This run uses the IHP SG13G2 PDK with a modified .lib file. The gates' delay, capacitance and power values were changed, so the results differ from those of the original IHP SG13G2. The other PDK files (.lef, .gds, wire RC) are unchanged.

--- src/rtl/tamagotchi_needs_engine.sv ---
// Pet-state core: N_CH need levels that decay on a timer and rise under held requests, with
// NORMAL/TEST/DEAD modes. Define TAMA_SEG7_EN to build the 7-segment decoder for level_sel.
module tamagotchi_needs_engine #(
  parameter int unsigned N_CH        = 4,
  parameter int unsigned LVL_W       = 4,
  parameter int unsigned LVL_MIN     = 1,
  parameter int unsigned LVL_MAX     = 10,
  parameter int unsigned LVL_INIT    = 8,
  parameter int unsigned HAPPY_TH    = 5,
  parameter int unsigned DECAY_TICKS = 24,
  parameter int unsigned HOLD_TICKS  = 3,
  parameter int unsigned PRESCALE    = 7500000
) (
  input  logic                    clk,
  input  logic                    reset,
  input  logic [N_CH-1:0]         req,
  input  logic                    test_req,
  output logic                    tick,
  output logic [N_CH*LVL_W-1:0]   levels,
  output logic [$clog2(N_CH)-1:0] sel,
  output logic [LVL_W-1:0]        level_sel,
  output logic                    happy,
  output logic                    dead,
  output logic                    test_mode,
  output logic [6:0]              seg
);
  localparam int unsigned SEL_W = $clog2(N_CH);
  localparam int unsigned PRE_W = (PRESCALE > 1) ? $clog2(PRESCALE) : 1;
  localparam int unsigned HLD_W = (HOLD_TICKS > 1) ? $clog2(HOLD_TICKS) : 1;
  localparam int unsigned DEC_W = (DECAY_TICKS > 1) ? $clog2(DECAY_TICKS) : 1;

  localparam logic [PRE_W-1:0] PRE_LAST = PRE_W'(PRESCALE - 1);
  localparam logic [HLD_W-1:0] HLD_LAST = HLD_W'(HOLD_TICKS - 1);
  localparam logic [DEC_W-1:0] DEC_LAST = DEC_W'(DECAY_TICKS - 1);
  localparam logic [LVL_W-1:0] L_MIN    = LVL_W'(LVL_MIN);
  localparam logic [LVL_W-1:0] L_MAX    = LVL_W'(LVL_MAX);
  localparam logic [LVL_W-1:0] L_INIT   = LVL_W'(LVL_INIT);

  typedef enum logic [1:0] {ModeNormal, ModeTest, ModeDead} mode_e;

  logic [PRE_W-1:0] presc_q, presc_d;
  logic             tick_q, tick_d;
  mode_e            mode_q, mode_d;
  logic [SEL_W-1:0] sel_q, sel_d;
  logic             test_lat_q, test_lat_d;
  logic [LVL_W-1:0] lvl_q [N_CH];
  logic [LVL_W-1:0] lvl_d [N_CH];
  logic [HLD_W-1:0] hold_q [N_CH];
  logic [HLD_W-1:0] hold_d [N_CH];
  logic [DEC_W-1:0] dec_q [N_CH];
  logic [DEC_W-1:0] dec_d [N_CH];
  logic             all_min;

  always_comb begin
    presc_d    = (presc_q == PRE_LAST) ? '0 : presc_q + 1'b1;
    tick_d     = (presc_q == PRE_LAST);
    mode_d     = mode_q;
    sel_d      = sel_q;
    test_lat_d = test_lat_q | test_req;
    all_min    = 1'b1;
    for (int i = 0; i < N_CH; i++) begin
      lvl_d[i]  = lvl_q[i];
      hold_d[i] = hold_q[i];
      dec_d[i]  = dec_q[i];
      if (lvl_q[i] != L_MIN) all_min = 1'b0;
    end

    // tick_q marks the cycle after a prescaler wrap; all pet state advances on that edge.
    if (tick_q) begin
      test_lat_d = 1'b0;
      if (test_lat_q || test_req) begin
        mode_d = (mode_q == ModeTest) ? ModeNormal : ModeTest;
        for (int i = 0; i < N_CH; i++) begin
          lvl_d[i]  = (mode_q == ModeTest) ? L_INIT : L_MIN;
          hold_d[i] = '0;
          dec_d[i]  = '0;
        end
      end else if (mode_q == ModeNormal && all_min) begin
        mode_d = ModeDead;
      end else if (mode_q != ModeDead) begin
        for (int i = N_CH - 1; i >= 0; i--) begin
          if (req[i]) sel_d = SEL_W'(i);
        end
        for (int i = 0; i < N_CH; i++) begin
          if (req[i]) begin
            if (hold_q[i] == HLD_LAST) begin
              hold_d[i] = '0;
              dec_d[i]  = '0;
              if (mode_q == ModeTest) lvl_d[i] = (lvl_q[i] == L_MIN) ? L_MAX : L_MIN;
              else if (lvl_q[i] != L_MAX) lvl_d[i] = lvl_q[i] + 1'b1;
            end else begin
              hold_d[i] = hold_q[i] + 1'b1;
            end
          end else begin
            hold_d[i] = '0;
            if (mode_q == ModeTest || lvl_q[i] == L_MIN) begin
              dec_d[i] = '0;
            end else if (dec_q[i] == DEC_LAST) begin
              dec_d[i] = '0;
              lvl_d[i] = lvl_q[i] - 1'b1;
            end else begin
              dec_d[i] = dec_q[i] + 1'b1;
            end
          end
        end
      end
    end
  end

  always_ff @(posedge clk or posedge reset) begin
    if (reset) begin
      presc_q    <= '0;
      tick_q     <= 1'b0;
      mode_q     <= ModeNormal;
      sel_q      <= '0;
      test_lat_q <= 1'b0;
      for (int i = 0; i < N_CH; i++) begin
        lvl_q[i]  <= L_INIT;
        hold_q[i] <= '0;
        dec_q[i]  <= '0;
      end
    end else begin
      presc_q    <= presc_d;
      tick_q     <= tick_d;
      mode_q     <= mode_d;
      sel_q      <= sel_d;
      test_lat_q <= test_lat_d;
      for (int i = 0; i < N_CH; i++) begin
        lvl_q[i]  <= lvl_d[i];
        hold_q[i] <= hold_d[i];
        dec_q[i]  <= dec_d[i];
      end
    end
  end

  always_comb begin
    levels = '0;
    for (int i = 0; i < N_CH; i++) levels[i*LVL_W +: LVL_W] = lvl_q[i];
  end

  assign tick      = tick_q;
  assign sel       = sel_q;
  assign level_sel = lvl_q[sel_q];
  assign dead      = (mode_q == ModeDead);
  assign test_mode = (mode_q == ModeTest);
  assign happy     = (32'(level_sel) >= HAPPY_TH) && !dead;

`ifdef TAMA_SEG7_EN
  // Active-low segments, a = bit0; DEAD overrides the digit with a dash.
  always_comb begin
    seg = 7'h7F;
    if (dead) begin
      seg = 7'b0111111;
    end else begin
      case (32'(level_sel))
        32'd0:   seg = 7'b1000000;
        32'd1:   seg = 7'b1111001;
        32'd2:   seg = 7'b0100100;
        32'd3:   seg = 7'b0110000;
        32'd4:   seg = 7'b0011001;
        32'd5:   seg = 7'b0010010;
        32'd6:   seg = 7'b0000010;
        32'd7:   seg = 7'b1111000;
        32'd8:   seg = 7'b0000000;
        32'd9:   seg = 7'b0010000;
        32'd10:  seg = 7'b0001000;
        default: seg = 7'h7F;
      endcase
    end
  end
`else
  assign seg = 7'h7F;
`endif

endmodule

--- config.mk ---
export PLATFORM = ihp-sg13g2
export DESIGN_NAME = tamagotchi_needs_engine
export DESIGN_NICKNAME = d
export VERILOG_FILES = /design/src/rtl/tamagotchi_needs_engine.sv
export SDC_FILE = /design/constraint.sdc
export NUM_CORES = 1
export LEC_CHECK = 0
export BUFFER_PORTS_ARGS = -buffer_cell sg13g2_buf_2
export CORE_MARGIN = 20
export CORE_UTILIZATION = 40
export DETAILED_ROUTE_END_ITERATION = 8
export GPL_TIMING_DRIVEN = 0
export LIB_FILES = /design/modified/sg13g2_stdcell_typ_1p20V_25C.lib
export REMOVE_ABC_BUFFERS = 1
export SLEW_MARGIN = 40
export SYNTH_ARGS = -nofsm -noshare
export SYNTH_HDL_FRONTEND = slang
export SYNTH_SLANG_ARGS = --single-unit
export TNS_END_PERCENT = 20
--- constraint.sdc ---
create_clock -name clk -period 5.3 [get_ports clk]
set_clock_uncertainty 0.15 [all_clocks]
set_input_delay 0.265 -clock clk [delete_from_list [all_inputs] [get_ports clk]]
set_output_delay 0.265 -clock clk [all_outputs]
set_load 0.1 [all_outputs]
--- ihp-sg13g2_excerpts/config.mk ---
# From ihp-sg13g2/config.mk (excerpt)
# A value set with ?= is a default, which the design's own settings replace.
export DONT_USE_CELLS += \
sg13g2_lgcp_1 \
sg13g2_sighold \
sg13g2_slgcp_1 \
sg13g2_dfrbp_2
export IO_PLACER_V ?= Metal2
export IO_PLACER_H ?= Metal3
export MIN_ROUTING_LAYER    ?= Metal2
export MAX_ROUTING_LAYER    ?= Metal5
--- ihp-sg13g2_excerpts/tech.lef ---
# From ihp-sg13g2/lef/sg13g2_tech.lef (excerpt)
LAYER Metal2
  TYPE ROUTING ;
  DIRECTION VERTICAL ;
  PITCH 0.48 ;
  WIDTH 0.20 ;
END Metal2
LAYER Metal3
  TYPE ROUTING ;
  DIRECTION HORIZONTAL ;
  PITCH 0.42 ;
  WIDTH 0.20 ;
END Metal3
LAYER Metal4
  TYPE ROUTING ;
  DIRECTION VERTICAL ;
  PITCH 0.48 ;
  WIDTH 0.20 ;
END Metal4
LAYER Metal5
  TYPE ROUTING ;
  DIRECTION HORIZONTAL ;
  PITCH 0.42 ;
  WIDTH 0.20 ;
END Metal5
# From ihp-sg13g2/lef/sg13g2_stdcell.lef (excerpt)
SITE CoreSite
  CLASS CORE ;
  SIZE 0.48 BY 3.78 ;
END CoreSite
--- ihp-sg13g2_excerpts/setRC.tcl ---
# From ihp-sg13g2/setRC.tcl (excerpt)
# Resistance in kohm and capacitance in pF, per um of wire. Final timing uses extracted values instead.
set_layer_rc -layer Metal2 -resistance 2.53519E-03 -capacitance 1.69121E-04
set_layer_rc -layer Metal3 -resistance 1.54329E-03 -capacitance 1.82832E-04
set_layer_rc -layer Metal4 -resistance 6.31424E-04 -capacitance 1.66454E-04
set_layer_rc -layer Metal5 -resistance 6.84051E-04 -capacitance 8.57431E-05
set_wire_rc -signal -resistance 2.07259E-03 -capacitance 1.73072E-04
set_wire_rc -clock -resistance 2.48603E-03 -capacitance 1.44812E-04
--- ihp-sg13g2_excerpts/modified/cells.lib ---
/* Modified .lib (not the original IHP SG13G2 values) */
/* Excerpt of the modified library that the flow read. It holds, for a selection of cell families,
   the type with the most total area after synthesis of the first run. It also covers part of the
   worst setup path after layout of the first run. Some of that path's arcs have their delay table,
   with only the index points near the path's slews and loads. The other tables are samples, cut to
   their first index points. Other cells, attributes and tables are omitted. */
/* /design/modified/sg13g2_stdcell_typ_1p20V_25C.lib (modified) */
library (sg13g2_stdcell_typ_1p20V_25C) {
  delay_model : table_lookup;
  capacitive_load_unit (1,pf);
  leakage_power_unit : "1pW";
  time_unit : "1ns";
  voltage_unit : "1V";
  nom_voltage : 1.2;
  power_lut_template (POWER_7x7ds1) {
    variable_1 : input_transition_time;
    variable_2 : total_output_net_capacitance;
  }
  lu_table_template (TIMING_DELAY_7x7ds1) {
    variable_1 : input_net_transition;
    variable_2 : total_output_net_capacitance;
  }
  power_lut_template (passive_POWER_7x1ds1) {
    variable_1 : input_transition_time;
  }
  cell (sg13g2_a21oi_1) {
    area : 9.072;
    cell_leakage_power : 233.533;
    pin (Y) {
      direction : "output";
      function : "!((A1*A2)+B1)";
      max_capacitance : 0.3;
      timing () {
        related_pin : "A1";
        timing_sense : negative_unate;
        timing_type : combinational;
        cell_rise (TIMING_DELAY_7x7ds1) {
          index_1 ("0.0186, 0.0966, 0.174");
          index_2 ("0.001, 0.0234, 0.039");
          values ( \
            "0.0426883, 0.16262, 0.24455", \
            "0.0661095, 0.192157, 0.274473", \
            "0.0789303, 0.216991, 0.300355" \
          );
        }
      }
    }
    pin (A1) {
      direction : "input";
      capacitance : 0.00316462;
      rise_capacitance : 0.00313522;
      fall_capacitance : 0.00319402;
    }
    pin (A2) {
      direction : "input";
      capacitance : 0.00320196;
      rise_capacitance : 0.00325061;
      fall_capacitance : 0.00315332;
    }
    pin (B1) {
      direction : "input";
      capacitance : 0.0030222;
      rise_capacitance : 0.00309624;
      fall_capacitance : 0.00294818;
    }
  }
  cell (sg13g2_and2_1) {
    area : 9.072;
    cell_leakage_power : 273.844;
    pin (X) {
      direction : "output";
      function : "(A*B)";
      max_capacitance : 0.3;
      timing () {
        related_pin : "A";
        timing_sense : positive_unate;
        timing_type : combinational;
        cell_rise (TIMING_DELAY_7x7ds1) {
          index_1 ("0.0186, 0.0966");
          index_2 ("0.001, 0.0234");
          values ( \
            "0.0921535, 0.187764", \
            "0.136897, 0.233861" \
          );
        }
      }
    }
    pin (A) {
      direction : "input";
      capacitance : 0.00216118;
      rise_capacitance : 0.00216271;
      fall_capacitance : 0.00215963;
    }
    pin (B) {
      direction : "input";
      capacitance : 0.0021557;
      rise_capacitance : 0.00220107;
      fall_capacitance : 0.00211033;
    }
  }
  cell (sg13g2_buf_1) {
    area : 7.2576;
    cell_leakage_power : 122.452;
    pin (X) {
      direction : "output";
      function : "A";
      max_capacitance : 0.3;
      timing () {
        related_pin : "A";
        timing_sense : positive_unate;
        timing_type : combinational;
        cell_rise (TIMING_DELAY_7x7ds1) {
          index_1 ("0.174, 0.3294, 0.6408");
          index_2 ("0.0234, 0.039, 0.0648");
          values ( \
            "0.151993, 0.190765, 0.254788", \
            "0.180407, 0.219106, 0.282839", \
            "0.221617, 0.259984, 0.323637" \
          );
        }
        cell_fall (TIMING_DELAY_7x7ds1) {
          index_1 ("0.0966, 0.174");
          index_2 ("0.039, 0.0648");
          values ( \
            "0.157606, 0.208727", \
            "0.176685, 0.227942" \
          );
        }
      }
    }
    pin (A) {
      direction : "input";
      capacitance : 0.00174281;
      rise_capacitance : 0.0017654;
      fall_capacitance : 0.00172022;
    }
  }
  cell (sg13g2_dfrbpq_1) {
    area : 48.9888;
    cell_leakage_power : 872.982;
    pin (Q) {
      direction : "output";
      function : "IQ";
      max_capacitance : 0.3;
      timing () {
        related_pin : "CLK";
        timing_sense : non_unate;
        timing_type : rising_edge;
        cell_rise (TIMING_DELAY_7x7ds1) {
          index_1 ("0.0186, 0.0966");
          index_2 ("0.001, 0.0234, 0.039");
          values ( \
            "0.228216, 0.323472, 0.386713", \
            "0.283069, 0.379165, 0.442576" \
          );
        }
      }
    }
    pin (CLK) {
      direction : "input";
      capacitance : 0.00224344;
      rise_capacitance : 0.00240517;
      fall_capacitance : 0.00205475;
      internal_power () {
        rise_power (passive_POWER_7x1ds1) {
          index_1 ("0.0186, 0.0966");
          values ( \
            "0.0157969, 0.0152445" \
          );
        }
      }
    }
    pin (D) {
      direction : "input";
      capacitance : 0.00114989;
      rise_capacitance : 0.00114172;
      fall_capacitance : 0.00115807;
    }
    pin (RESET_B) {
      direction : "input";
      capacitance : 0.00412019;
      rise_capacitance : 0.00412824;
      fall_capacitance : 0.00411349;
    }
    ff (IQ,IQN) {
      clear : "RESET_B'";
      clocked_on : "CLK";
      next_state : "D";
    }
  }
  cell (sg13g2_inv_1) {
    area : 5.4432;
    cell_leakage_power : 114.036;
    pin (Y) {
      direction : "output";
      function : "!(A)";
      max_capacitance : 0.3;
      timing () {
        related_pin : "A";
        timing_sense : negative_unate;
        timing_type : combinational;
        cell_rise (TIMING_DELAY_7x7ds1) {
          index_1 ("0.0186, 0.0966");
          index_2 ("0.001, 0.0234, 0.039");
          values ( \
            "0.0234438, 0.0967825, 0.146076", \
            "0.0454101, 0.145212, 0.19647" \
          );
        }
      }
    }
    pin (A) {
      direction : "input";
      capacitance : 0.00232263;
      rise_capacitance : 0.00236455;
      fall_capacitance : 0.00228073;
    }
  }
  cell (sg13g2_mux4_1) {
    area : 38.1024;
    cell_leakage_power : 799.757;
    pin (X) {
      direction : "output";
      function : "(A0*(!S0*!S1))+(A1*(S0*!S1))+(A2*(!S0*S1))+(A3*(S0*S1))";
      max_capacitance : 0.3;
      timing () {
        related_pin : "A0";
        timing_sense : positive_unate;
        timing_type : combinational;
        cell_rise (TIMING_DELAY_7x7ds1) {
          index_1 ("0.0186, 0.0966");
          index_2 ("0.001, 0.0234");
          values ( \
            "0.210364, 0.332278", \
            "0.260782, 0.382902" \
          );
        }
      }
    }
    pin (A0) {
      direction : "input";
      capacitance : 0.00281022;
      rise_capacitance : 0.00285414;
      fall_capacitance : 0.00276631;
    }
    pin (A1) {
      direction : "input";
      capacitance : 0.00278734;
      rise_capacitance : 0.00282856;
      fall_capacitance : 0.00274613;
    }
    pin (A2) {
      direction : "input";
      capacitance : 0.00280886;
      rise_capacitance : 0.00285103;
      fall_capacitance : 0.00276669;
    }
    pin (A3) {
      direction : "input";
      capacitance : 0.00287124;
      rise_capacitance : 0.00291222;
      fall_capacitance : 0.00283024;
    }
    pin (S0) {
      direction : "input";
      capacitance : 0.00833127;
      rise_capacitance : 0.00992897;
      fall_capacitance : 0.00673357;
    }
    pin (S1) {
      direction : "input";
      capacitance : 0.00506823;
      rise_capacitance : 0.00512403;
      fall_capacitance : 0.00501243;
    }
  }
  cell (sg13g2_nand2_1) {
    area : 7.2576;
    cell_leakage_power : 184.428;
    pin (Y) {
      direction : "output";
      function : "!(A*B)";
      max_capacitance : 0.3;
      internal_power () {
        related_pin : "B";
        rise_power (POWER_7x7ds1) {
          index_1 ("0.0186, 0.0966, 0.174");
          index_2 ("0.001, 0.0234");
          values ( \
            "0.00186061, 0.00200133", \
            "0.0017151, 0.00187149", \
            "0.00182606, 0.00181267" \
          );
        }
      }
    }
    pin (A) {
      direction : "input";
      capacitance : 0.00274163;
      rise_capacitance : 0.00278126;
      fall_capacitance : 0.00270201;
    }
    pin (B) {
      direction : "input";
      capacitance : 0.00282921;
      rise_capacitance : 0.00294123;
      fall_capacitance : 0.00271719;
    }
  }
  cell (sg13g2_nand3_1) {
    area : 9.072;
    pin (Y) {
      direction : "output";
      function : "!(A*B*C)";
      max_capacitance : 0.3;
      timing () {
        related_pin : "A";
        timing_sense : negative_unate;
        timing_type : combinational;
        cell_fall (TIMING_DELAY_7x7ds1) {
          index_1 ("0.0966, 0.174");
          index_2 ("0.001, 0.0234, 0.039");
          values ( \
            "0.102048, 0.319109, 0.456691", \
            "0.125881, 0.370924, 0.511228" \
          );
        }
      }
      timing () {
        related_pin : "C";
        timing_sense : negative_unate;
        timing_type : combinational;
        cell_rise (TIMING_DELAY_7x7ds1) {
          index_1 ("0.0186, 0.0966, 0.174");
          index_2 ("0.001, 0.0234, 0.039");
          values ( \
            "0.0461383, 0.140964, 0.204978", \
            "0.0907778, 0.2052, 0.270546", \
            "0.116541, 0.257541, 0.329289" \
          );
        }
      }
    }
    pin (A) {
      direction : "input";
      capacitance : 0.00273578;
      rise_capacitance : 0.00276995;
      fall_capacitance : 0.00270161;
    }
    pin (B) {
      direction : "input";
      capacitance : 0.00285902;
      rise_capacitance : 0.00295916;
      fall_capacitance : 0.00275887;
    }
    pin (C) {
      direction : "input";
      capacitance : 0.00283021;
      rise_capacitance : 0.00294524;
      fall_capacitance : 0.00271519;
    }
  }
  cell (sg13g2_nor2_1) {
    area : 7.2576;
    cell_leakage_power : 142.628;
    pin (Y) {
      direction : "output";
      function : "!(A+B)";
      max_capacitance : 0.3;
      timing () {
        related_pin : "B";
        timing_sense : negative_unate;
        timing_type : combinational;
        cell_rise (TIMING_DELAY_7x7ds1) {
          index_1 ("0.0186, 0.0966, 0.174");
          index_2 ("0.001, 0.0234, 0.039");
          values ( \
            "0.0446591, 0.211534, 0.325051", \
            "0.0734811, 0.256017, 0.36966", \
            "0.0890495, 0.297926, 0.413191" \
          );
        }
      }
    }
    pin (A) {
      direction : "input";
      capacitance : 0.00252376;
      rise_capacitance : 0.00250011;
      fall_capacitance : 0.00254742;
    }
    pin (B) {
      direction : "input";
      capacitance : 0.00242282;
      rise_capacitance : 0.002484;
      fall_capacitance : 0.00236163;
    }
  }
  cell (sg13g2_o21ai_1) {
    area : 9.072;
    cell_leakage_power : 174.763;
    pin (Y) {
      direction : "output";
      function : "!((A1+A2)*B1)";
      max_capacitance : 0.3;
      timing () {
        related_pin : "A1";
        timing_sense : negative_unate;
        timing_type : combinational;
        cell_rise (TIMING_DELAY_7x7ds1) {
          index_1 ("0.0186, 0.0966, 0.174");
          index_2 ("0.001, 0.0234, 0.039");
          values ( \
            "0.0588205, 0.196792, 0.291266", \
            "0.0839065, 0.225308, 0.320031", \
            "0.100218, 0.249713, 0.344783" \
          );
        }
      }
      internal_power () {
        related_pin : "B1";
        rise_power (POWER_7x7ds1) {
          index_1 ("0.0186, 0.0966");
          index_2 ("0.001, 0.0234");
          values ( \
            "0.00160531, 0.00209212", \
            "0.00145993, 0.00186839" \
          );
        }
      }
    }
    pin (A1) {
      direction : "input";
      capacitance : 0.00343898;
      rise_capacitance : 0.00353346;
      fall_capacitance : 0.0033445;
    }
    pin (A2) {
      direction : "input";
      capacitance : 0.00340741;
      rise_capacitance : 0.00359809;
      fall_capacitance : 0.00321673;
    }
    pin (B1) {
      direction : "input";
      capacitance : 0.00327382;
      rise_capacitance : 0.00336561;
      fall_capacitance : 0.00318203;
    }
  }
  cell (sg13g2_or4_1) {
    area : 14.5152;
    cell_leakage_power : 194.851;
    pin (X) {
      direction : "output";
      function : "(A+B+C+D)";
      max_capacitance : 0.3;
      timing () {
        related_pin : "A";
        timing_sense : positive_unate;
        timing_type : combinational;
        cell_rise (TIMING_DELAY_7x7ds1) {
          index_1 ("0.0966, 0.174");
          index_2 ("0.001, 0.0234, 0.039");
          values ( \
            "0.169264, 0.275581, 0.343207", \
            "0.21481, 0.323017, 0.390396" \
          );
        }
      }
    }
    pin (A) {
      direction : "input";
      capacitance : 0.00251021;
      rise_capacitance : 0.00252299;
      fall_capacitance : 0.00249744;
    }
    pin (B) {
      direction : "input";
      capacitance : 0.00242224;
      rise_capacitance : 0.00245628;
      fall_capacitance : 0.0023882;
    }
    pin (C) {
      direction : "input";
      capacitance : 0.00239046;
      rise_capacitance : 0.00243991;
      fall_capacitance : 0.00234102;
    }
    pin (D) {
      direction : "input";
      capacitance : 0.00231082;
      rise_capacitance : 0.00241197;
      fall_capacitance : 0.00220967;
    }
  }
  cell (sg13g2_tiehi) {
    area : 7.2576;
    cell_leakage_power : 74.9053;
    pin (L_HI) {
      direction : "output";
      function : "1";
    }
  }
  cell (sg13g2_xnor2_1) {
    area : 14.5152;
    cell_leakage_power : 214.244;
    pin (Y) {
      direction : "output";
      function : "!(A^B)";
      max_capacitance : 0.3;
      timing () {
        related_pin : "A";
        timing_sense : non_unate;
        timing_type : combinational;
        cell_rise (TIMING_DELAY_7x7ds1) {
          index_1 ("0.0186, 0.0966");
          index_2 ("0.001, 0.0234, 0.039");
          values ( \
            "0.0750666, 0.257253, 0.381359", \
            "0.113074, 0.301645, 0.426253" \
          );
        }
      }
    }
    pin (A) {
      direction : "input";
      capacitance : 0.00550935;
      rise_capacitance : 0.00554188;
      fall_capacitance : 0.00547683;
    }
    pin (B) {
      direction : "input";
      capacitance : 0.00498654;
      rise_capacitance : 0.00500742;
      fall_capacitance : 0.00496567;
    }
  }
}
The following results are with the modified .lib, not the original.
Word level (Yosys, flattened, before mapping)
Index checks and enable logic that the tools add are counted.

$add $sub $neg: 17. Order comparisons: 2. Equality and inequality tests: 37. Mux-type cells: 78. Bitwise gates (word level): 4. Reductions and logical operators: 27.

Operator list (count): 4-bit two-way mux (31); 5-bit two-way mux (16); 20-bit two-way mux (3); 16-bit two-way mux (3); 4-bit by 1-bit != test with 1-bit output (second input constant) (8); 2-bit two-way mux (14); 7-bit AND reduction (4); 8-bit two-way mux (3); 23-bit by 1-bit adder with 23-bit output (second input constant) (1); 23-bit equality test (second input constant) (1); 23-bit two-way mux (1); 5-bit by 1-bit adder with 5-bit output (second input constant) (4); 5-bit equality test (second input constant) (4); 4-bit by 1-bit adder with 4-bit output (second input constant) (4); 4-bit by 1-bit equality test with 1-bit output (second input constant) (4); 4-bit != test (second input constant) (4); 4-bit AND reduction (4); 4-bit by 1-bit subtractor with 4-bit output (second input constant) (4); 3-bit by 1-bit != test with 1-bit output (second input constant) (4); 3-bit != test (second input constant) (4); 3-bit nonzero test (4); 2-bit equality test (second input constant) (5); 2-bit by 1-bit adder with 2-bit output (second input constant) (4); 4-bit binary-select mux with 2-bit select (1); 17 further kinds (30).

Bits in registers: 73. Input port bits: 7. Output and inout port bits: 33. Logic and storage cells: 182.

Logic depth before layout (Yosys ltp)
Gate-level depths: netlist of the first run.

Word-level depth: 8. Gate-level depth with buffers: 10.

Worst setup path before layout of the first run
Ideal clock, no wire load.

Path type: register to output. From: register sel_q[1] (netlist: sel[1]). To: output port happy. Arrival time: 2385 ps. Required time: 4885 ps. Setup slack: 2500 ps. Stages on the path, launching flop included: 5. Cell sequence: dfrbpq_1 -> buf_1 -> mux4_1 -> o21ai_1 -> a21oi_1.

Cells in the longest elaborated chain, start to end: 6.

Ends and longest elaborated chain: start, declared (line 44) `logic [SEL_W-1:0] sel_q, sel_d;`; start signal, assigned (line 126) `sel_q <= sel_d;`; 2-bit inverter with 3-bit output (implied by the code) (line 143) `assign level_sel = lvl_q[sel_q];`; 4-bit binary-select mux with 2-bit select (line 143); 4-bit two-way mux (implied by the code) (2 in a row) (line 143); named net level_sel[1] (line 21) `output logic [LVL_W-1:0] level_sel,`; 4-bit by 3-bit >= comparator with 1-bit output (line 146) `assign happy = (32'(level_sel) >= HAPPY_TH) && !dead;`; 1-bit logical AND (line 146); end, declared (line 22) `output logic happy,`.

The timed path passes the listed nets, and every way through them passes these cells. The select of a mux whose other input is x is not followed.

Final worst setup path of the first run
From: register test_lat_q. To: register dec_q[17] in the netlist's numbering.

Cells in the longest elaborated chain, start to end: 3. Elaborated cells between the ends (all ways): 6. Classes of those cells: 2 x eq/ne; 1 x mux; 3 x reduce/logical.

Ends and longest elaborated chain: start, declared (line 45) `logic test_lat_q, test_lat_d;`; start signal, assigned (line 127) `test_lat_q <= test_lat_d;`; 1-bit logical OR * (line 71) `if (test_lat_q || test_req) begin`; 3-bit by 1-bit != test with 1-bit output (no source line), or another cell as far along; 4-bit AND reduction (no source line); end signal, assigned by index (line 131) `dec_q[i] <= dec_d[i];`; end, declared (line 50) `logic [DEC_W-1:0] dec_q [N_CH];`.

Every way passes the cells marked *; elsewhere a longest branch is shown, timed or not. A chain may end at the register's enable or synchronous reset.

Use of the excerpt's cells after synthesis of the first run
Cells by type: dfrbpq_1 (count 73, total area 3576.2 µm²); o21ai_1 (count 58, total area 526.2 µm²); nand2_1 (count 64, total area 464.5 µm²); nor2_1 (count 54, total area 391.9 µm²); buf_1 (count 41, total area 297.6 µm²); nand3_1 (count 31, total area 281.2 µm²); xnor2_1 (count 19, total area 275.8 µm²); a21oi_1 (count 25, total area 226.8 µm²); and2_1 (count 21, total area 190.5 µm²); inv_1 (count 30, total area 163.3 µm²); mux4_1 (count 4, total area 152.4 µm²); or4_1 (count 7, total area 101.6 µm²); tiehi (count 1, total area 7.3 µm²); types not in the excerpt (25) (count 166, total area 2009.9 µm²); total (count 594, total area 8665.1 µm²).

Cell delays on the worst setup path of the routed design of the first run
Extracted parasitics: loads include the wires, and delays are computed at the effective capacitance, not at the whole load.

Path type: register to register. Clock arrival at the launching flip-flop: 0.2228 ns.

Arcs: dfrbpq_1 (timing arc CLK->Q, edges rise->rise, input wire delay 0.0000 ns, input slew 0.0222 ns, fanout 2, output load 0.0058 pF, arc delay 0.2513 ns, arrival at the output 0.4742 ns); nor2_1 (timing arc A->Y, edges rise->fall, input wire delay 0.0000 ns, input slew 0.0503 ns, fanout 3, output load 0.0232 pF, arc delay 0.1192 ns, arrival at the output 0.5934 ns); buf_1 (timing arc A->X, edges fall->fall, input wire delay 0.0003 ns, input slew 0.1052 ns, fanout 8, output load 0.0506 pF, arc delay 0.1814 ns, arrival at the output 0.7751 ns); buf_1 (timing arc A->X, edges fall->fall, input wire delay 0.0020 ns, input slew 0.1436 ns, fanout 8, output load 0.0414 pF, arc delay 0.1734 ns, arrival at the output 0.9505 ns); nor2_1 (timing arc B->Y, edges fall->rise, input wire delay 0.0000 ns, input slew 0.1190 ns, fanout 3, output load 0.0124 pF, arc delay 0.1743 ns, arrival at the output 1.1248 ns); or4_1 (timing arc A->X, edges rise->rise, input wire delay 0.0001 ns, input slew 0.1622 ns, fanout 4, output load 0.0273 pF, arc delay 0.3326 ns, arrival at the output 1.4575 ns); buf_1 (timing arc A->X, edges rise->rise, input wire delay 0.0002 ns, input slew 0.1824 ns, fanout 8, output load 0.0512 pF, arc delay 0.2223 ns, arrival at the output 1.6799 ns); buf_1 (timing arc A->X, edges rise->rise, input wire delay 0.0004 ns, input slew 0.1901 ns, fanout 8, output load 0.0428 pF, arc delay 0.2026 ns, arrival at the output 1.8829 ns); nand3_1 (timing arc A->Y, edges rise->fall, input wire delay 0.0010 ns, input slew 0.1602 ns, fanout 7, output load 0.0282 pF, arc delay 0.4047 ns, arrival at the output 2.2887 ns); or4_1 (timing arc B->X, edges fall->fall, input wire delay 0.0003 ns, input slew 0.3765 ns, fanout 1, output load 0.0046 pF, arc delay 0.4280 ns, arrival at the output 2.7170 ns); nand3_1 (timing arc C->Y, edges fall->rise, input wire delay 0.0000 ns, input slew 0.0774 ns, fanout 1, output load 0.0016 pF, arc delay 0.0825 ns, arrival at the output 2.7996 ns).

Arrival time: 2.7996 ns. Required time: 5.1888 ns. Setup slack: 2.3892 ns.

The following results are with the modified .lib, not the original.
==> summary.md, run 1 <==
| Metric | Value |
|---|---|
| Post-synthesis xor/xnor area fraction | around 4.5% |
| CP Cell Sequence | nor2_1 > buf_1 > buf_1 > nor2_1 > or4_1 > buf_1 > buf_1 > nand3_1 > or4_1 > nand3_1 |
| Gate power share | 5.8% |
| Distinct cells, synth | 38 |
| Post-CTS Hold Fix Bufs | 0 |
| Period utilisation layout | 54.92% |
| I/O pin cnt | 40 |
| WL final | ~17000 um |
| Avg Cell Area, Syn | between 10 and 15 um2 |
| TritonCTS Buffers | 17 |
| Max incr delay on CP | around 0.43 ns |
| Worst path top cell family by delay | simple AND/OR/NAND/NOR gates |
| CTS tree | done |
| Max cap viols | 0 |
| Cts repair resizes | 0 |
| Full die area | ~35000 um2 |
| Status | finished, violations left |
| Clock-pin slew on the worst setup and hold paths | about 0.020 ns |
| Leakage Power | slightly above 1000 nW |
| Drt wl/cell | ~26 um |
| Core Area | between 20000 and 25000 um2 |
| Sequential Power Share | 53.0% |
| CP Class | register to register |
| Worst vdd ir | about 0.0046 V |
| Port bufs | 32 |
| Antenna viol nets, final | 0 |
| Final Hold Vio Count | 0 |
| Vias in the first global route | ~4200 |
| Num rows | 38 |
| Mapped Area | roughly 8700 um2 |
| Setup TNS | 0 ns |
| GRT Max-Usage Layer | Metal2 |
| Gr usage total | between 6 and 7% |
| Critical Path Start Type | register |
| Largest family of logic cells by synthesized area | simple AND/OR/NAND/NOR gates |
| Most used cell, CP | buf_1 |
| Simple-Gate Fraction of Synth Area | about 29% |
| Tap Count | 0 |
| Worst setup EP type | register |
| Max Slew Vio Count | 0 |
| TritonCTS Sinks | 73 |
| Metal3 track demand over resource | 10.41% |
| Sequential area share after synthesis | approximately 41% |
| Die Wd | roughly 190 um |
| Die Height | around 190 um |
| Top FF cell, synth | dfrbpq_1 |
| Crit path time final | 2.911 ns |
| DRC | 0 |
| Nets | about 640 |
| Compound-Gate Fraction of Synth Area | about 12% |
| Most common cell after layout, fill and taps aside | dfrbpq_1 |
| Pint | approximately 1.8 mW |
| Post-DP HPWL | 12630 um |
| Clock root buffer | buf_8 |
| Yosys warns | 1 |
| First-pass DRT Iterations | 5 |
| Mux share of post-synthesis cell area | 3.434% |
| Antenna violations before repair | 0 |
| Post-CTS setup repair buffer count | 0 |
| Layout overhead on the synthesized area | 9.611% |
| Fmax | 343.5 MHz |
| Diodes inserted | 0 |
| Share of cells above drive strength 1 | between 10% and 20% |
| Metal4 Usage GRT | less than 1% |
| First DRT Iteration DRCs | between 200 and 250 |
| Worst path arrival time | around 2.8 ns |
| Leading cell types in the layout, fill and taps excluded | dfrbpq_1, nand2_1, o21ai_1 |
| Final GP Congestion | ~0.48 |
| Worst slew margin | roughly two thirds |
| Slew at the pin with the worst max-slew slack | just under 0.9 ns |
| Clock network power share | 41.2% |
| Worst-Skew Late Latency | about 0.23 ns |
| Residual overflow from global routing | 0 |
| GRT Metal2 Usage | between 15 and 20% |
| CP Max Fanout | 8 |
| P per Cell Area | 214.9 nW/um2 |
| Vias | between 4000 and 5000 |
| CP Buf/Inv Count | 4 |
| Switching Share | roughly an eighth |
| WP data required | 5.19 ns |
| Min-Delay Path Class | register to register |
| Violated checks | max-fanout violations |
| H-Tree Depth | 4 |
| RSZ-0062 raised after global routing | false |
| CTS Buffer Depth | 2 |
| Sw Pwr | 255.7 uW |
| Cells after synthesis | slightly below 600 |
| Vias per cell | 6.690 |
| Initial Utilization | 41.07% |
| Final setup viols | 0 |
| Pins over their fanout limit | 1 |
| Power, Total | between 2 and 2.5 mW |
| Largest net degree at the start of global routing | 17 |
| #FFs+latches synth | between 70 and 80 |
| Slowest CP cell | or4_1 |
| First-pass GRT wire length | between 20000 and 30000 um |
==> worst paths after layout <==
check | cells past startpoint | end | startpoint | slack (ns)
min in group asynchronous | 3 | dec_q[13] | reset | 0.28
max in group asynchronous | 5 | dec_q[8] | reset | 4.25
worst min-delay path | 1 | dec_q[8] | dec_q[8] | 0.24
worst max register to register | 10 | dec_q[17] | test_lat_q | 2.39
worst min register to register | 1 | dec_q[8] | dec_q[8] | 0.24
worst max-delay path | 10 | dec_q[17] | test_lat_q | 2.39
==> synth_stat cells (all sizes together), types with 6 or more instances <==
library cell	instances	area, um2
a21o	6	76.20
a21oi	26	241.3
a221oi	6	87.09
a22oi	13	141.0
and2	21	190.5
and3	8	101.6
buf	65	651.4
dfrbpq	73	3576
inv	32	177.8
mux2	8	145.2
nand2	66	486.3
nand2b	21	190.5
nand3	31	281.2
nand3b	6	76.20
nand4	18	196.0
nor2	56	413.7
nor3	15	150.6
nor4	13	174.2
o21ai	58	526.2
or2	8	72.58
or4	7	101.6
xnor2	19	275.8
xor2	8	116.1
==> flip-flops by register name, summed over array words and instances, names as in the netlist <==
register,count
presc_q,23
levels,16
mode_q,2
tick,1
test_lat_q,1
sel,2
hold_q,8
dec_q,20
==> cell type report <==
class	count	area, um2
repair buffers	82	653.2
inverters	32	177.8
fillers	1247	11600
multi-input cells	423	4253
flip-flops and latches	73	3576
tie cells	7	50.80
clock inverters	7	38.10
clock buffers	17	749.3
==> metrics by stage <==
stage / cell area (um2) / utilization [%] / setup slack [ns] / std cells / hold slack, ns
floorplan: 8058 / - / 2.355 / 535 / 0.2114
global placement: 8348 / 39.57 / 1.607 / 567 / 0.2265
detailed placement: 8711 / 41.29 / 2.423 / 617 / 0.2348
CTS: 9498 / 45.02 / 2.410 / 641 / 0.2363
global route: 9498 / 45.02 / 2.169 / 641 / 0.2542
finish: 9498 / 45.02 / 2.389 / 641 / 0.2369
==> layer usage <==
layer	routed length, um	vias up
Metal3	7591	186
Metal4	1055	10
Metal5	28	-
Metal2	8146	1935
Metal1	-	2157
==> cells by family (layout without fill, tap and decap cells) <==
logic type      count (synthesis)  in the layout
buf+inv                        97            138
compound gates                109            109
xor+xnor                       27             27
flops                          73             73
mux                            12             12
other cells                     1              7
simple gates                  275            275
==> power groups by stage <==
stage	clock network, mW	logic (mW)	registers, mW
after floorplan	0	0.0642	1.11
after global placement	0	0.104	1.10
after detailed placement	0	0.118	1.09
after CTS	0.849	0.118	1.08
after global routing	0.871	0.125	1.08
final	0.841	0.119	1.08
Power figures use the tool's default switching activity.
==> run 2, diff against run 1 <==
ABC_AREA = 1   (was default)
clock period = 2.7 ns   (was 5.3 ns; I/O delays follow)
The following results are with the modified .lib, not the original.
==> run 2 against run 1 <==
  * The run still ends with max-fanout violations unresolved
  * Global-route usage is 0.16 points lower
  * Core utilization rose by 2.3 points
  * Highest routed layer is now Metal4
  * Die area down 7.7%
  * Power grew 80%
  * Via count shrank 7.5%
  * Worst setup slack worse by 2.2 ns
  * Critical endpoint is now levels[8]
  * Maximum frequency up 14%
  * Synthesized area decreased by 9.7%
  * Combinational power decreased by 59%
==> summary.md, run 2 <==
| Metric | Value |
|---|---|
| Max cap viols | 0 (unchanged) |
| Cells after synthesis | 591 (was 594) |
| Antenna viol nets, final | 0 (unchanged) |
| Leading cell types in the layout, fill and taps excluded | inv_1, nor2_1, a21oi_1 (was dfrbpq_1, nand2_1, o21ai_1) |
| Commonest cells post-synth | inv_1, nor2_1, a21oi_1, dfrbpq_1, nand2_1 (was dfrbpq_1, nand2_1, o21ai_1, nor2_1, buf_1) |
| CP Max Fanout | 8 (unchanged) |
| Crit Reg-Reg Startpoint | test_lat_q (unchanged) |
| Final GP Congestion | 0.4678 (was 0.4799) |
| RSZ-0062 raised after global routing | true (was false) |
| WP data required | 2.60 ns (was 5.19 ns) |
| Tap Count | 0 (unchanged) |
| Port bufs | 32 (unchanged) |
| Worst-Skew Late Latency | 0.23 ns (about the same) |
| Hold path cells | 4 (was 1) |
| Most common cell in the netlist | inv_1 (was dfrbpq_1) |
| Most used cell, CP | buf_1 (unchanged) |
| Die Height | 179.8 um (was 187.2 um) |
| R2r worst-path depth | 13 (was 10) |
| Leakage Power | 904.6 nW (was 1037 nW) |
| Final Hold Vio Count | 0 (unchanged) |
| Vias | 3967 (was 4288) |
| First-pass DRT Iterations | 4 (was 5) |
| Fmax | 391.4 MHz (was 343.5 MHz) |
| Pins over their fanout limit | 1 (unchanged) |
| Min-Delay Path Class | input pin to register (was register to register) |
| Distinct cells, synth | 27 (was 38) |
| Area leader, netlist | dfrbpq_1 (unchanged) |
| Drt wl/cell | 22.51 um (was 26.24 um) |
| Sequential Power Share | 53.9% (was 53.0%) |
| Gr usage total | 6.443% (was 6.606%) |
| Worst path arrival time | 2.45 ns (was 2.80 ns) |
| Biggest register | presc_q (unchanged) |
| Antenna violations before repair | 0 (unchanged) |
| Synth top area share | 45.72% (was 41.27%) |
| Clock network power share | 44.7% (was 41.2%) |
| Slowest CP cell | nand2_1 (was or4_1) |
| Status | finished, violations left (unchanged) |
| Post-DP HPWL | 11230 um (was 12630 um) |
| Fillers | 1124 (was 1247) |
| Full die area | 32340 um2 (was 35040 um2) |
| H-Tree Depth | 4 (unchanged) |
| Area of the multi-input gates | 3484 um2 (was 4253 um2) |
| Largest cells by area after synthesis | dfrbpq_1, a21oi_1, nor2_1 (was dfrbpq_1, o21ai_1, nand2_1) |
| Initial Utilization | 41.15% (was 41.07%) |
| Vias in the first global route | 3875 (was 4197) |
| Num rows | 36 (was 38) |
| Period utilisation layout | 94.63% (was 54.92%) |
| Diodes inserted | 0 (unchanged) |
| Nets | 657 (was 643) |
| First-pass GRT wire length | 23850 um (was 26630 um) |
| Residual overflow from global routing | 0 (unchanged) |
| Max incr delay on CP | 0.39 ns (was 0.43 ns) |
| Yosys warns | 1 (unchanged) |
| Worst setup EP type | register (unchanged) |
| P per Cell Area | 408.6 nW/um2 (was 214.9 nW/um2) |
| Max FFs per register | 23 (unchanged) |
| RR Endpoint | levels[8] (was dec_q[17]) |
| Setup TNS | 0 ns (unchanged) |
| Sw Pwr | 356.3 uW (was 255.7 uW) |
| Register Area | 3576 um2 (unchanged) |
| Crit path time final | 2.555 ns (was 2.911 ns) |
| Sequential area share after synthesis | 45.72% (was 41.27%) |
| Power, Total | 3.677 mW (was 2.041 mW) |
| R2R Setup Slk | 0.15 ns (was 2.39 ns) |
| Die Wd | 179.8 um (was 187.2 um) |
| #FFs+latches synth | 73 (unchanged) |
| Critical Path Start Type | register (unchanged) |
| Most common cell after layout, fill and taps aside | inv_1 (was dfrbpq_1) |
| Worst slew margin | 84.93% (was 65.10%) |
| Clock-pin slew on the worst setup and hold paths | 0.02 ns (about the same) |
| Post-CTS Hold Fix Bufs | 0 (unchanged) |
| Pint | 3.320 mW (was 1.784 mW) |
| Mapped Area | 7822 um2 (was 8666 um2) |
| TritonCTS Sinks | 73 (unchanged) |
| CP Class | register to register (unchanged) |
| Vias per cell | 6.056 (was 6.690) |
| Final setup viols | 0 (unchanged) |
| CTS Buffer Depth | 2 (unchanged) |
| Largest net degree at the start of global routing | 17 (unchanged) |
| Hold EP | sel[1] (was dec_q[8]) |
| Slew at the pin with the worst max-slew slack | 0.3778 ns (was 0.8752 ns) |
| Core Area | 19010 um2 (was 21100 um2) |
| First DRT Iteration DRCs | 208 (unchanged) |
| Avg Cell Area, Syn | 13.23 um2 (was 14.59 um2) |
| CTS tree | done (unchanged) |
| Violated checks | max-fanout violations (unchanged) |
| Top FF cell, synth | dfrbpq_1 (unchanged) |
| Worst vdd ir | 0.01117 V (was 0.004628 V) |
| Switching Share | 9.689% (was 12.53%) |
| Max Slew Vio Count | 0 (unchanged) |
| I/O pin cnt | 40 (unchanged) |
| Min-delay src | req[0] (was dec_q[8]) |
| WL final | 14740 um (was 16820 um) |
| DRC | 0 (unchanged) |
| CP Cell Sequence | nor2_1 > buf_1 > inv_1 > buf_1 > buf_1 > nand2_1 > inv_1 > nor2_2 > buf_1 > nor2_1 > nand2_1 > a221oi_1 > a21oi_1 (was nor2_1 > buf_1 > buf_1 > nor2_1 > or4_1 > buf_1 > buf_1 > nand3_1 > or4_1 > nand3_1) |
| Layout overhead on the synthesized area | 15.05% (was 9.611%) |
| Share of cells above drive strength 1 | 10.38% (was 10.45%) |
| Clock root buffer | buf_8 (unchanged) |
| TritonCTS Buffers | 17 (unchanged) |
| Gate power share | 1.3% (was 5.8%) |
## run 2: cell types whose count changed in the layout (fill, tap and decap cells not counted), sizes merged, moves of 14 or more
cell and delta:
inv +68, buf -14, o21ai -17, nand3 -14
and2 -20, a21oi +49, nand2b -21, nor3 +18
nor2 +37
## run 2: worst max path at each step
stage                           end  slack [ns]  cells past startpoint       start
after CTS                 levels[4]       0.009                     13  test_lat_q
after global placement    levels[5]       -0.37                      9  test_lat_q
after detailed placement  levels[3]       -0.07                     13  test_lat_q
final                     levels[8]        0.15                     13  test_lat_q
after floorplan           levels[3]       -0.20                      7   mode_q[0]
after global routing      levels[8]        -0.1                     13  test_lat_q
## run 2: routing by layer
layer / vias up / global-route usage [%] / wire [um]
Metal2: 1780 / 15.70 / 7416
Metal3: 99 / 10.48 / 6770
Metal4: 0 / 0.1695 / 555
Metal5: - / 0 / 0
Metal1: 2088 / - / -
## run 2: timing repair
| action | CTS | global route |
|---|---|---|
| setup buffers | 4 | 6 |
| setup endpoints to repair | 4 | 39 |
| pin swaps | 1 | 5 |
| gates resized for setup | 1 | 6 |
## run 2: power groups by stage
stage	combinational [mW]	sequential, mW	clock, mW
finish	0.0491	1.98	1.65
global placement	0.0419	2.00	0
floorplan	0.0302	2.00	0
detailed placement	0.0489	2.00	0
global route	0.0528	1.98	1.71
CTS	0.0491	1.98	1.67
## run 2: per-stage QoR
stage                     util (%)  hold WS (ns)  worst slack [ns]  instance area [um2]  instances
after floorplan                  -        0.1751           -0.2021                 7617        563
after global placement       41.60        0.2141           -0.3688                 7907        595
after detailed placement     42.59        0.2191          -0.06651                 8096        621
after CTS                    46.91       0.05879          0.008923                 8916        649
after global routing         47.35       0.09395          -0.09925                 8999        655
final                        47.35       0.07196            0.1450                 8999        655
## run 2: critical path, delay by kind of cell (launching register included)
family,cells,cell delay [ns]
AND/OR/NAND/NOR,5,0.89
buffers and inverters,6,0.89
flip-flops,1,0.24
AO/OA/AOI/OAI,2,0.21
## run 2: area by class of cell
cell class              count  share of cell area (%)
clock buffers              17                   8.327
clock inverters             7                  0.4234
inverters                 100                   6.069
multi-input cells         383                   38.71
flip-flops and latches     73                   39.74
tie cells                   7                  0.5645
repair buffers             68                   6.169
## run 2: cells by family (layout without fill, tap and decap cells)
logic type	count (synthesis)	count (layout)	synth area share, %
xor+xnor	15	15	2.784
simple gates	231	231	24.50
flops	73	73	45.72
compound gates	137	137	16.74
buf+inv	134	192	10.16
other cells	1	7	0.09279
==> run 3, diff against run 2 <==
PLACE_DENSITY_LB_ADDON = 0.25   (was default)
The following results are with the modified .lib, not the original.
==> run 3 against run 2 <==
  * The flow still finishes with violations (max-fanout violations)
  * Global-route usage barely moved
  * Routed wire length fell by 0.47%
  * Power barely moved
  * Sequential share of layout area fell by 0.056 points
  * First-iteration DRC count rose by 2.4%
  * Combinational power fell by 0.8%
  * Clock power barely moved
  * Cell count rose by 0.31%
  * Critical endpoint is now levels[14]
==> summary.md, run 3 (synthesis results as in run 2) <==
| Metric | Value |
|---|---|
| Post-DP HPWL | 11360 um (was 11230 um) |
| Final GP Congestion | 0.4671 (was 0.4678) |
| Vias per cell | 6.014 (was 6.056) |
| TritonCTS Sinks | 73 (unchanged) |
| Most common cell after layout, fill and taps aside | inv_1 (unchanged) |
| Port bufs | 32 (unchanged) |
| Leading cell types in the layout, fill and taps excluded | inv_1, nor2_1, a21oi_1 (unchanged) |
| Max FFs per register | 23 (unchanged) |
| CTS Buffer Depth | 2 (unchanged) |
| Die Wd | 179.8 um (unchanged) |
| Max incr delay on CP | 0.30 ns (was 0.39 ns) |
| Worst slew margin | 86.61% (was 84.93%) |
| Clock-pin slew on the worst setup and hold paths | 0.02 ns (about the same) |
| WL Metal4 | 512 um (was 555 um) |
| Crit Reg-Reg Startpoint | test_lat_q (unchanged) |
| Antenna violations before repair | 0 (unchanged) |
| Sequential Power Share | 53.9% (about the same) |
| Vias in the first global route | 3966 (was 3875) |
| Pins over their fanout limit | 1 (unchanged) |
| Worst path arrival time | 2.35 ns (was 2.45 ns) |
| Top Metal Used | Metal5 (was Metal4) |
| R2r worst-path depth | 14 (was 13) |
| WL Metal2 | 7503 um (was 7416 um) |
| TritonCTS Buffers | 17 (unchanged) |
| Tap Count | 0 (unchanged) |
| Worst vdd ir | 0.007651 V (was 0.01117 V) |
| Crit path time final | 2.455 ns (was 2.555 ns) |
| Biggest register | presc_q (unchanged) |
| Vias | 3951 (was 3967) |
| CP Cell Sequence | nor2_1 > buf_1 > buf_1 > inv_1 > buf_1 > buf_1 > nand2_1 > inv_1 > nor2_2 > buf_1 > nor2_1 > nand2_2 > buf_1 > a21oi_1 (was nor2_1 > buf_1 > inv_1 > buf_1 > buf_1 > nand2_1 > inv_1 > nor2_2 > buf_1 > nor2_1 > nand2_1 > a221oi_1 > a21oi_1) |
| Clock network power share | 44.7% (about the same) |
| Max cap viols | 0 (unchanged) |
| Diodes inserted | 0 (unchanged) |
| CP Max Fanout | 8 (unchanged) |
| Pint | 3.320 mW (about the same) |
| CTS tree | done (unchanged) |
| Critical Path Start Type | register (unchanged) |
| Hold EP | sel[1] (unchanged) |
| Residual overflow from global routing | 0 (unchanged) |
| Nets | 659 (was 657) |
| WL final | 14670 um (was 14740 um) |
| Die Height | 179.8 um (unchanged) |
| Violated checks | max-fanout violations (unchanged) |
| Switching Share | 9.654% (was 9.689%) |
| Full die area | 32340 um2 (unchanged) |
| Min-delay src | req[0] (unchanged) |
| Sw Pwr | 354.8 uW (was 356.3 uW) |
| Fmax | 407.4 MHz (was 391.4 MHz) |
| I/O pin cnt | 40 (unchanged) |
| WP data required | 2.59 ns (was 2.60 ns) |
| Period utilisation layout | 90.92% (was 94.63%) |
| Fin cells | 657 (was 655) |
| Post-CTS Hold Fix Bufs | 0 (unchanged) |
| Post-Place Cells | 623 (was 621) |
| Clock root buffer | buf_8 (unchanged) |
| Antenna viol nets, final | 0 (unchanged) |
| Core Area | 19010 um2 (unchanged) |
| Slowest CP cell | nor2_1 (was nand2_1) |
| Gate power share | 1.3% (about the same) |
| Worst-Skew Late Latency | 0.23 ns (about the same) |
| Most used cell, CP | buf_1 (unchanged) |
| Final setup viols | 0 (unchanged) |
| Gr usage total | 6.493% (was 6.443%) |
| Layout overhead on the synthesized area | 15.22% (was 15.05%) |
| RR Endpoint | levels[14] (was levels[8]) |
| First-pass DRT Iterations | 4 (unchanged) |
| Num rows | 36 (unchanged) |
| RSZ-0062 raised after global routing | true (unchanged) |
| Status | finished, violations left (unchanged) |
| Worst setup EP type | register (unchanged) |
| Leakage Power | 896.6 nW (was 904.6 nW) |
| Drt wl/cell | 22.33 um (was 22.51 um) |
| First DRT Iteration DRCs | 213 (was 208) |
| Max Slew Vio Count | 0 (unchanged) |
| First-pass GRT wire length | 24380 um (was 23850 um) |
| H-Tree Depth | 4 (unchanged) |
| Hold path cells | 4 (unchanged) |
| Initial Utilization | 41.15% (unchanged) |
| Final Hold Vio Count | 0 (unchanged) |
| P per Cell Area | 407.8 nW/um2 (was 408.6 nW/um2) |
| Routed length on Metal3 | 6656 um (was 6770 um) |
| R2R Setup Slk | 0.25 ns (was 0.15 ns) |
| Slew at the pin with the worst max-slew slack | 0.3357 ns (was 0.3778 ns) |
| Largest net degree at the start of global routing | 17 (unchanged) |
| Share of cells above drive strength 1 | 10.35% (was 10.38%) |
| CP Class | register to register (unchanged) |
| Min-Delay Path Class | input pin to register (unchanged) |
| Power, Total | 3.676 mW (was 3.677 mW) |
| DRC | 0 (unchanged) |
[run 3: cell types whose count changed in the layout (fill, tap and decap cells not counted), sizes merged]
cell,previous run,this run
buf,85,87
[run 3: worst max path at each step]
stage | start | to | slack [ns]
finish | test_lat_q | levels[14] | 0.25
global route | presc_q[0] | presc_q[17] | -0.02
detailed placement | levels[4] | levels[7] | -0.03
floorplan | mode_q[0] | levels[3] | -0.20
CTS | test_lat_q | levels[3] | 0.04
global placement | test_lat_q | levels[7] | -0.48
[run 3: power by group through the flow]
stage / combinational (mW) / sequential, mW / clock (mW)
3_5_place_dp: 0.0487 / 2.00 / 0
2_1_floorplan: 0.0302 / 2.00 / 0
3_3_place_gp: 0.0420 / 2.00 / 0
5_1_grt: 0.0533 / 1.98 / 1.71
6_report: 0.0487 / 1.98 / 1.64
4_1_cts: 0.0491 / 1.98 / 1.66
[run 3: repair_timing]
action / 4_1_cts / 5_1_grt
resized for setup: 1 / 5
setup buffers: 0 / 10
setup endpoints to repair: 6 / 28
pin swaps: 0 / 6
[run 3: critical path, delay by kind of cell (launching register included)]
kind,cells,cell delay [ns]
buf+inv,8,0.94
simple gates,5,0.86
flops,1,0.24
compound gates,1,0.07
[run 3: through the flow]
step	setup TNS [ns]	worst slack (ns)	utilization, %	hold slack, ns	area, um2
final	0	0.2452	47.41	0.07972	9012
after global routing	-0.04769	-0.02085	47.41	0.09908	9012
after CTS	0	0.04292	46.87	0.07833	8909
after detailed placement	-0.07797	-0.02949	42.67	0.2187	8110
after global placement	-11.06	-0.4816	41.60	0.2149	7907
after floorplan	-1.635	-0.2021	-	0.1751	7617
[run 3: per-layer routing]
| layer | up-vias | global-route usage, % |
|---|---|---|
| Metal5 | - | 0 |
| Metal1 | 2091 | - |
| Metal4 | 2 | 0 |
| Metal2 | 1776 | 15.70 |
| Metal3 | 82 | 10.79 |
[run 3: area by class of cell]
cell class | instances | area [um2]
sequential | 73 | 3576
inverter | 100 | 546.1
clock inverter | 7 | 38.10
timing repair buffer | 70 | 571.5
fill | 1141 | 9996
multi-input combinational | 383 | 3480
clock buffer | 17 | 749.3
tie | 7 | 50.80
